### config.mk
export PLATFORM = asap7
export DESIGN_NAME = fetch_ctrl
export DESIGN_NICKNAME = d
export VERILOG_FILES = /design/src/rtl/fetch_ctrl.sv
export SDC_FILE = /design/constraint.sdc
export NUM_CORES = 1
export LEC_CHECK = 0
export BUFFER_PORTS_ARGS = -buffer_cell BUFx2_ASAP7_75t_R
export CORE_ASPECT_RATIO = 0.9
export CORE_MARGIN = 0.75
export CORE_UTILIZATION = 53
export CORNER = BC
export CTS_CLUSTER_SIZE = 20
export DETAILED_ROUTE_END_ITERATION = 8
export PLACE_DENSITY = 0.91
export SETUP_SLACK_MARGIN = 10.0
export SKIP_CTS_REPAIR_TIMING = 1
export SLEW_MARGIN = 20
export SYNTH_ARGS = -nofsm -noshare
export SYNTH_HDL_FRONTEND = slang
export SYNTH_SLANG_ARGS = --single-unit
### constraint.sdc
# times in ps, capacitances in fF
create_clock -name clk -period 420 [get_ports clk]
set_input_delay 21 -clock clk [delete_from_list [all_inputs] [get_ports clk]]
set_output_delay 21 -clock clk [all_outputs]
set_load 3 [all_outputs]
### src/rtl/fetch_ctrl.sv
// Instruction fetch controller: sequences PC updates, drives a req/ack fetch to
// instruction memory and holds one fetched instruction for decode.
module fetch_ctrl #(
  parameter int BITSIZE     = 32,
  parameter int INSTR_WIDTH = 32,
  parameter int PC_STEP     = 4
) (
  input  logic                   clk,
  input  logic                   reset,
  input  logic [BITSIZE-1:0]     pc_in,
  output logic [BITSIZE-1:0]     pc_next,
  output logic                   pc_enable,
  output logic                   imem_req,
  output logic [BITSIZE-1:0]     imem_addr,
  input  logic                   imem_ack,
  input  logic [INSTR_WIDTH-1:0] imem_rdata,
  output logic                   instr_valid,
  output logic [INSTR_WIDTH-1:0] instr_out,
  output logic [BITSIZE-1:0]     instr_pc,
  input  logic                   instr_ready,
  input  logic                   redirect_valid,
  input  logic [BITSIZE-1:0]     redirect_target,
  output logic                   fetch_fault
);

  typedef enum logic [1:0] {IDLE, FETCH, HOLD, FAULT} state_t;

  state_t             state;
  logic [BITSIZE-1:0] req_addr;
  logic               discard;
  logic               ack_take;

  assign imem_req  = (state == FETCH);
  assign imem_addr = req_addr;
  assign ack_take  = (state == FETCH) && imem_ack;

  // Redirect wins over the sequential step; a stale (discarded) ack never advances the PC.
  always_comb begin
    pc_enable = 1'b0;
    pc_next   = '0;
    if (!reset) begin
      if (redirect_valid) begin
        pc_enable = 1'b1;
        pc_next   = redirect_target;
      end else if (ack_take && !discard) begin
        pc_enable = 1'b1;
        pc_next   = req_addr + BITSIZE'(PC_STEP);
      end
    end
  end

  always_ff @(posedge clk) begin
    if (reset) begin
      state       <= IDLE;
      req_addr    <= '0;
      discard     <= 1'b0;
      instr_valid <= 1'b0;
      instr_out   <= '0;
      instr_pc    <= '0;
      fetch_fault <= 1'b0;
    end else begin
      case (state)
        IDLE: begin
          // A redirect this cycle means pc_in is about to change; wait for it.
          if (!redirect_valid) begin
            if (pc_in[1:0] == 2'b00) begin
              req_addr <= pc_in;
              state    <= FETCH;
            end else begin
              fetch_fault <= 1'b1;
              state       <= FAULT;
            end
          end
        end
        FETCH: begin
          if (imem_ack) begin
            discard <= 1'b0;
            if (redirect_valid || discard) begin
              state <= IDLE;
            end else begin
              instr_out   <= imem_rdata;
              instr_pc    <= req_addr;
              instr_valid <= 1'b1;
              state       <= HOLD;
            end
          end else if (redirect_valid) begin
            // Address must stay stable until ack, so let it finish and drop the data.
            discard <= 1'b1;
          end
        end
        HOLD: begin
          if (redirect_valid || instr_ready) begin
            instr_valid <= 1'b0;
            state       <= IDLE;
          end
        end
        FAULT: begin
          if (redirect_valid) begin
            fetch_fault <= 1'b0;
            state       <= IDLE;
          end
        end
        default: state <= IDLE;
      endcase
    end
  end

endmodule
Word level (Yosys, flattened, before mapping)
Cells that the tools add are included.
{"block": "word_totals", "elab_cells": 58, "out_inout_bits": 132, "input_bits": 101, "regBits": 101}
{"block": "classes", "n_reduce_logical": 16, "addsub": 1, "bitwise_logic": 2, "eq_ne": 9, "mux": 23}
{"operator": "two-way mux 32 bit", "count": 3}
{"operator": "adder 32 x 3 -> 32 bit, second input constant", "count": 1}
{"operator": "two-way mux 2 bit", "count": 6}
{"operator": "AND reduction 4 bit", "count": 3}
{"operator": "two-way mux 1 bit", "count": 11}
{"operator": "inequality test 2 bit, second input constant", "count": 5}
{"operator": "case mux 2 bit (4 select lines)", "count": 1}
{"operator": "AND reduction 3 bit", "count": 2}
{"operator": "nonzero test 2 bit", "count": 3}
{"operator": "== test 2 bit, second input constant", "count": 2}
{"operator": "logical NOT 2 bit", "count": 2}
{"operator": "case mux 1 bit (2 select lines)", "count": 2}
{"operator": "== test 2 x 1 -> 1 bit, second input constant", "count": 1}
{"operator": "logical AND 1 bit", "count": 2}
{"operator": "logical OR 1 bit", "count": 2}
{"operator": "inequality test 2 x 1 -> 1 bit, second input constant", "count": 1}
{"operator": "NOT 1 bit", "count": 2}
{"operator": "AND reduction 2 bit", "count": 1}
{"operator": "logical NOT 1 bit", "count": 1}

Longest topological paths before layout
Gate-level depths: netlist of the first run.
{"block": "logic_depth", "depth_word": 6, "mapped_depth": 7, "mapped_depth_nobuf": 5}

Least setup slack after synthesis of the first run
Ideal clock, no wire load.
{"block": "synth_timing", "path_type": "register -> output", "from": "register req_addr[3], in the netlist imem_addr[3]", "to": "output port pc_next[20]", "path_slack_ps": 186.0, "required_time_ps": 399.0, "path_stages_with_launch": 7, "n_path_buf": 1, "t_arrival_ps": 213.0, "path_cell_list": "DFFHQNx1 -> OR4x1 -> OR4x1 -> BUFx6f -> OR4x1 -> XNOR2x1 -> AO32x1"}
{"block": "synth_via", "elab_chain_len": 4}
{"element": "from (decl)", "line_no": "29", "rtl": "logic [BITSIZE-1:0] req_addr;"}
{"element": "from (signal assigned)", "line_no": "67", "rtl": "req_addr <= pc_in;"}
{"element": "adder 32 x 3 -> 32 bit", "line_no": "47", "rtl": "pc_next = req_addr + BITSIZE'(PC_STEP);"}
{"element": "two-way mux 32 bit", "line_no": "45", "rtl": "end else if (ack_take && !discard) begin"}
{"element": "two-way mux 32 bit", "line_no": "42", "rtl": "if (redirect_valid) begin"}
{"element": "two-way mux 32 bit", "line_no": "41", "rtl": "if (!reset) begin"}
{"element": "to (decl)", "line_no": "11", "rtl": "output logic [BITSIZE-1:0] pc_next,"}
Every way passes these cells.

Worst setup path in the final report of the first run
{"block": "layout_timing", "from": "register req_addr[2], in the netlist imem_addr[2]", "to": "output port pc_next[31]"}
Same word-level chain as after synthesis.

==> qor.csv, run 1 <==
metric,value,unit
wl_per_cell,1.95,um
vias_per_cell,7.07,
grt.total_usage,0.119,
wl_m2,560,um
path_buf_inv,1,
grt_max_degree,97,
place_area,86.1,um2
syn_area,69.9,um2
fmax,2990,MHz
maxCapViolCount,0,
arrival,313,ps
die_h,12.4,um
pre_cts_ws,146,ps
routed_wl,1740,um
diodes,0,
fin_crit,334,ps
dr_wl_m3,837,um
fillers,620,
dr.pass1.iters,4,
avgSynthCellArea,0.123,um2
r2r-end,imem_addr[27],
power,0.810,mW
htree_num_levels,3,
drc_errors,0,
fin_setup_tns,0,ps
path_clk_slew,23,ps
die_x,13.6,um
yosys.area_share.simple,0.211,
cp.depth,6,
cp_max_fo,11,
powerDensity,8890,nW/um2
critical_path_class,register to output pin,
path_delay_family,simple AND/OR/NAND/NOR gates,
synth_comb_area_leader,compound AO/OA/AOI/OAI gates,
grt_pass1_vias,5746,
ys_seq_area_frac,0.421,
r2r_slack,156,ps
drive_above_1_share,0.538,
min_path_type,input port to register,
crit_required,399,ps
power.leakage,58.5,nW
clkLatencyLatePin,49,ps
cts_buffers,9,
rsz0062_at_grt,false,
slew_viol_final,0,
max_slew.worst_pin.slew,229,ps
port_buffers,232,
dieArea,169,um2
cts_root_buffer,BUFx4,
crit_path_start,imem_addr[2],
ys_types,25,
path_cells,OR4x1 > OR4x1 > OR4x1 > OR3x1 > AO32x1 > BUFx2,
wl_m4,221,um
vdd_ir_drop_max,2.99,mV
worstHoldPathCells,3,
status,"complete, no violations",
finClkSkew,3.59,ps
relSlewSlack,0.285,
gp_congestion,0.566,
crit_path_max_incr_delay,59,ps
std_cell_rows,40,
ios,233,
synth.largest_area_cell,DFFHQNx1,
synth-xor-area-share,0.0123,
crit_top_cell,OR4x1,
hold_start,pc_in[19],
cp_slowest_cell,DFFHQNx1,
hpwlAfterDp,1250,um
vias,6324,
grt_overflow_total,0,
core_area,131,um2
end_kind,output pin,
yosysTopAreaCellShare,0.421,
grt_pass1_wl,2580,um
drt-initial-drc-count,184,
hold_viol_final,0,
syn_to_final_growth,30.3,%
design_area,91.1,um2
hold_end,imem_addr[19],
setup_slack,85.9,ps
initial_core_util,0.535,
synth.area.top_cells,"DFFHQNx1 (42%), OA211x2 (16%), NAND2x1 (10%), INVx1 (6.6%), AO32x1 (5.2%)",
setup_viol,0,
yosys_warnings,1,
synthAdderAreaFrac,0,
ant_nets,0,
reg2reg_from,state[0],
setup.worst_path.start_class,register,
synth_cells,567,
syn_nets,668,
nNetsFinal,910,
clock_sinks,101,
cts_tree,done,
synth_seq_cells,101,
reg2regPathDepth,4,
synth_compound_area_frac,0.241,
clk_path_buf_depth,2,
final.period_utilization,0.795,
layout make-up:
cell class,instances,area (um2),area share
Clock buffer,12,1.50,0.0165
Clock inverter,4,0.539,0.00592
Inverter,106,4.65,0.0510
Multi-Input combinational cell,316,32.5,0.357
Sequential cell,101,29.5,0.323
Tap cell,80,2.33,0.0256
Timing Repair Buffer,275,20.1,0.221
cells in the final DEF (no fill, tap or decap), types with 2 or more instances in the layout:
cell type	Yosys	layout
XNOR2x1	4	4
OR3x1	21	21
OA21x2	5	5
BUFx4	0	9
OA211x2	95	95
OR4x1	11	10
AND2x2	3	3
INVx3	0	3
INVx1	106	105
OAI21x1	5	5
AO32x1	31	31
AO21x1	4	4
BUFx2	41	275
DFFHQNx1	101	101
NOR2x1	4	4
OR2x2	40	40
AND3x1	3	3
AO221x1	2	2
NAND2x1	81	81
per-stage QoR:
stage,hold WS (ps),instances,util
final,2.18,894,0.697
after detailed placement,41.2,837,0.659
after floorplan,32.1,567,-
after CTS,-13.5,853,0.675
after global placement,40.5,837,0.659
after global routing,0.0320,894,0.697
how the worst max path moves through the flow:
stage,endpoint
5_1_grt,pc_next[31]
6_report,pc_next[31]
3_3_place_gp,pc_next[31]
2_1_floorplan,pc_next[20]
4_1_cts,pc_next[31]
3_5_place_dp,pc_next[31]
routing by layer:
layer,global-route usage,vias up,part of all wire
M7,0,-,0
M5,0.0562,2,0.070
M2,0.257,3172,0.32
M1,-,2394,-
M4,0.0326,157,0.13
M6,0,2,0
M3,0.238,597,0.48
state kept, by name, summed over array words and instances (netlist names):
name,cells
discard,1
fetch_fault,1
imem_addr,32
instr_out,32
instr_pc,32
instr_valid,1
state,2
tightest hold or removal path, stage by stage:
cell and delay, ps:
BUFx2 10, BUFx2 12, OA211x2 21
synth_stat cells, drive strengths merged:
cell type  number
AOI211          1
XNOR2           4
NOR2            4
AO21            4
AO221           2
OR2            40
OR5             2
AO22            1
INV           106
OR4            11
DFFHQN        101
NAND2          81
AND4            1
AND2            3
OAI21           5
OA21            5
BUF            44
AND3            3
XOR2            1
AO32           31
AOI21           1
OA211          95
OR3            21
power breakdown:
group	switching, mW	internal, mW
sequential	0.0205	0.393
combinational	0.0844	0.0913
clock	0.125	0.0954
total	0.230	0.579
logic make-up after synthesis:
group                  after synthesis
AND/OR/NAND/NOR                    166
buffers and inverters              150
AO/OA/AOI/OAI                      145
flip-flops                         101
XOR/XNOR                             5
No activity file was read; power rests on OpenSTA's default activity.
==> run 2: changes to the inputs <==
- CORE_UTILIZATION: 53 -> 50
- PLACE_DENSITY: 0.91 -> 0.87
- clock period: 420 -> 330 ps (I/O delays scaled with it)
==> run 2 against run 1 <==
Effect of this change: clock power grew 28%; global-route usage shrank 0.36 points; critical path depth is the same; hold slack gained 0.28 ps; non-clock buffer count grew 54; wire length grew 6.9%; critical path type unchanged.
==> qor.csv, run 2 (synthesized netlist as in run 1, its figures left out) <==
metric,value,unit,change
crit_top_cell,OR4x1,,
die_x,14.0,um,+2.6%
drive_above_1_share,0.570,,+0.0315
crit_path_start,imem_addr[3],,
vdd_ir_drop_max,3.92,mV,+31%
setup_viol,0,,unchanged
path_clk_slew,22,ps,about the same
p_switching,0.293,mW,+27%
core_area,137,um2,+5.2%
fin_crit,312,ps,
min_path_type,input port to register,,
pre_cts_ws,58.5,ps,-87.2 ps
cts_tree,done,,
reg2reg_from,state[0],,
syn_to_final_growth,36.2,%,
fmax,3200,MHz,
clkLatencyLatePin,49,ps,about the same
crit_path_max_incr_delay,54,ps,-5 ps
wl_per_cell,1.96,um,+0.48%
powerDensity,11000,nW/um2,+24%
initial_core_util,0.509,,-0.0267
drc_errors,0,,unchanged
hold_viol_final,0,,unchanged
cts_buffers,9,,unchanged
clock_sinks,101,,unchanged
crit_required,314,ps,-86 ps
power,1.05,mW,+29%
path_buf_inv,1,,unchanged
clk_path_buf_depth,2,,unchanged
p_int,0.753,mW,+30%
arrival,296,ps,-17 ps
r2r_slack,97,ps,-59 ps
hpwlAfterDp,1260,um,+1.2%
finClkSkew,3.41,ps,-0.186 ps
setup_slack,17.6,ps,-68.3 ps
routed_wl,1860,um,+6.9%
vias_per_cell,6.87,,-2.9%
cts_root_buffer,BUFx4,,
mostFrequentLayoutCells,"BUFx2 (321), INVx1 (105), DFFHQNx1 (99), OA211x2 (95), NAND2x1 (81)",,
r2r-end,imem_addr[23],,
cp_slowest_cell,DFFHQNx2,,
std_cell_rows,41,,+2.5%
end_kind,output pin,,
grt_max_degree,97,,unchanged
ios,233,,unchanged
final.period_utilization,0.947,,
power_frac_seq,0.503,,-0.007
pwr-share-clk,0.271,,-0.002
setup.worst_path.start_class,register,,
dr_wl_m3,926,um,+11%
rsz0062_at_grt,false,,
max_slew.worst_pin.slew,153,ps,-75.6 ps
cp.depth,6,,unchanged
ant_nets,0,,unchanged
critical_path_class,register to output pin,,
nNetsFinal,965,,+6.0%
final_common_cell,BUFx2,,
gp_congestion,0.567,,about the same
slew_viol_final,0,,unchanged
htree_num_levels,3,,unchanged
topRoutingLayerUsed,M5,,
switching_share,0.280,,-0.00462
drt-initial-drc-count,156,,-15%
design_area,95.3,um2,+4.6%
maxCapViolCount,0,,unchanged
diodes,0,,unchanged
wl_m4,224,um,+1.4%
fin_setup_tns,0,ps,unchanged
place_area,86.5,um2,+0.51%
grt_pass1_vias,5771,,+0.44%
grt_pass1_wl,2690,um,+4.0%
relSlewSlack,0.522,,+0.236
combPwrFrac,0.227,,+0.010
grt.total_usage,0.115,,-0.00364
grt_overflow_total,0,,unchanged
cp_max_fo,6,,-5
cp-endpoint,pc_next[31],,
port_buffers,232,,unchanged
status,"complete, no violations",,
power.leakage,61.8,nW,+5.6%
path_delay_family,simple AND/OR/NAND/NOR gates,,
whs,2.47,ps,+0.284 ps
reg2regPathDepth,5,,+1
die_h,12.7,um,+2.6%
vias,6535,,+3.3%
dr.pass1.iters,4,,unchanged
dieArea,178,um2,+5.3%
wl_m2,609,um,+8.8%
path_cells,OR4x1 > OR4x2 > OR4x1 > OR3x1 > AO32x1 > BUFx2,,
[run 2: cell count changes in the layout (fill, tap and decap cells not counted), moves of 2 or more]
| cell | before | now |
|---|---|---|
| BUFx3 | 1 | 6 |
| BUFx2 | 275 | 321 |
| BUFx4f | 0 | 2 |
| DFFHQNx1 | 101 | 99 |
| BUFx12 | 0 | 2 |
| BUFx6f | 1 | 3 |
| DFFHQNx2 | 0 | 2 |
[run 2: power groups by stage]
stage,clock (mW),combinational (mW),sequential (mW)
2_1_floorplan,0,0.146,0.538
3_3_place_gp,0,0.208,0.543
3_5_place_dp,0,0.210,0.544
4_1_cts,0.283,0.211,0.526
5_1_grt,0.296,0.246,0.527
6_report,0.283,0.237,0.526
[run 2: layer usage]
metal  GRT usage  vias to the layer above
M1             -                     2508
M2         0.248                     3296
M7             0                        -
M6             0                        0
M3         0.228                      573
M4        0.0396                      158
M5        0.0507                        0
[run 2: worst min-delay path by stage]
| stage | from | endpoint | slack (ps) | depth (start not counted) |
|---|---|---|---|---|
| 6_report | imem_rdata[15] | instr_out[15] | 2 | 3 |
| 5_1_grt | imem_rdata[0] | instr_out[0] | 0.03 | 3 |
| 4_1_cts | reset | instr_valid | -19 | 2 |
| 3_5_place_dp | reset | instr_valid | 37 | 2 |
| 3_3_place_gp | reset | instr_valid | 36 | 2 |
| 2_1_floorplan | pc_in[10] | imem_addr[10] | 28 | 1 |
[run 2: tightest hold or removal path, delay by kind of cell]
| kind | cells | cell delay (ps) |
|---|---|---|
| AO/OA/AOI/OAI | 1 | 23 |
| buffers and inverters | 1 | 10 |
| AND/OR/NAND/NOR | 1 | 15 |
[run 2: layout make-up]
| type | count | area (um2) |
|---|---|---|
| Clock inverter | 2 | 0.146 |
| Tap cell | 82 | 2.39 |
| Timing Repair Buffer | 329 | 24.3 |
| Multi-Input combinational cell | 317 | 32.6 |
| Fill cell | 613 | 42.2 |
| Inverter | 106 | 4.65 |
| Clock buffer | 14 | 1.69 |
| Sequential cell | 101 | 29.5 |
[run 2: per-stage QoR]
step,cells,util
after global placement,842,0.629
after global routing,951,0.693
final,951,0.693
after detailed placement,842,0.629
after floorplan,567,-
after CTS,858,0.643
==> run 3: changes to the inputs <==
- BUFFER_PORTS_ARGS: -buffer_cell BUFx2_ASAP7_75t_R -> -buffer_cell BUFx4_ASAP7_75t_R
==> run 3 against run 2 <==
Effect of this change: hold slack improved by 0.28 ps; largest power group unchanged; critical endpoint unchanged; clock power rose by 12%; highest routed layer is now M7; critical path type unchanged; sequential share of layout area down 1.3 points.
==> qor.csv, run 3 (synthesized netlist as in run 1, its figures left out) <==
metric,value,unit,change
status,"complete, no violations",,
cts_root_buffer,BUFx4,,
max_slew.worst_pin.slew,187,ps,+33.6 ps
power.leakage,68.7,nW,+11%
powerDensity,11100,nW/um2,+1.2%
worstHoldPathCells,3,,unchanged
die_x,14.0,um,unchanged
fin_crit,312,ps,-0.704 ps
std_cell_rows,41,,unchanged
grt_overflow_total,0,,unchanged
die_h,12.7,um,unchanged
fmax,3210,MHz,+0.23%
cts_buffers,9,,unchanged
crit_required,314,ps,about the same
final.period_utilization,0.945,,-0.00213
nNetsFinal,927,,-3.9%
grt_max_degree,97,,unchanged
vias_per_cell,7.05,,+2.6%
maxCapViolCount,0,,unchanged
m2_usage,0.258,,+0.0103
cp_max_fo,6,,unchanged
cts_tree,done,,
drc_errors,0,,unchanged
path_clk_slew,21,ps,about the same
ant_nets,0,,unchanged
clock_sinks,101,,unchanged
hpwlAfterDp,1310,um,+3.2%
grt_pass1_wl,2740,um,+2.0%
setup.worst_path.start_class,register,,
top_usage_layer,M2,,
dieArea,178,um2,unchanged
clkLatencyLatePin,49,ps,about the same
relSlewSlack,0.417,,-0.105
drt-initial-drc-count,163,,+4.5%
whs,2.75,ps,+0.280 ps
setup_slack,18.3,ps,+0.704 ps
mostFrequentLayoutCells,"BUFx4 (241), INVx1 (105), DFFHQNx1 (97), OA211x2 (95), NAND2x1 (81)",,
initial_core_util,0.509,,unchanged
critical_path_class,register to output pin,,
routed_wl,1840,um,-1.2%
port_buffers,232,,unchanged
final_common_cell,BUFx4,,
syn_to_final_growth,42.5,%,
clk_path_buf_depth,2,,unchanged
min_path_type,input port to register,,
gp_congestion,0.565,,-0.39%
diodes,0,,unchanged
vdd_ir_drop_max,4.12,mV,+5.1%
grt.total_usage,0.119,,+0.00344
m3_usage,0.233,,+0.00555
end_kind,output pin,,
grt_use_m4,0.0371,,-0.00247
ios,233,,unchanged
wl_per_cell,2.02,um,+2.9%
slew_viol_final,0,,unchanged
reg2regPathDepth,5,,unchanged
arrival,295,ps,about the same
core_area,137,um2,unchanged
hold_viol_final,0,,unchanged
drive_above_1_share,0.555,,-0.0149
rsz0062_at_grt,false,,
setup_viol,0,,unchanged
dr.pass1.iters,4,,unchanged
vias,6435,,-1.5%
pre_cts_ws,53.8,ps,-4.70 ps
finClkSkew,3.21,ps,-0.197 ps
grt_pass1_vias,5717,,-0.94%
htree_num_levels,3,,unchanged
[run 3: cell type report]
type	count	area, um2
Clock buffer	15	2.08
Clock inverter	1	0.0729
Fill cell	645	37.9
Inverter	106	4.65
Multi-Input combinational cell	317	32.6
Sequential cell	101	29.5
Tap cell	82	2.39
Timing Repair Buffer	291	28.3
[run 3: power by group]
group	internal [mW]	leakage [nW]	switching [mW]
Sequential	0.500	16.7	0.0256
Combinational	0.154	50.1	0.110
Clock	0.163	1.82	0.155
Total	0.817	68.7	0.290
[run 3: worst max-delay path: stages (launching register included)]
cell and delay [ps]:
DFFHQNx2 53, OR4x2 43, OR4x2 42, OR4x2 41, OR3x1 23, AO32x1 21
BUFx4 20
[run 3: layer usage]
| metal | wire [um] | part of all wire |
|---|---|---|
| M7 | 1 | 0.00054 |
| M5 | 118 | 0.064 |
| M4 | 226 | 0.12 |
| M2 | 617 | 0.34 |
| M6 | 0 | 0 |
| M3 | 878 | 0.48 |
[run 3: path summary, 6_finish.rpt]
check                from       endpoint  slack [ps]
min              pc_in[4]   imem_addr[4]           3
max          imem_addr[5]    pc_next[31]          18
max reg2reg      state[1]  instr_out[31]          94
min reg2reg  imem_addr[0]   imem_addr[0]          45
[run 3: stage by stage]
step	std cells	cell area [um2]	util	power (mW)	TNS (ps)
after detailed placement	842	93.2	0.678	0.791	0
after global routing	913	99.6	0.725	1.13	0
final	913	99.6	0.725	1.11	0
after floorplan	567	69.9	-	0.684	0
after global placement	842	93.2	0.678	0.788	0
after CTS	858	95.4	0.694	1.09	-2.99
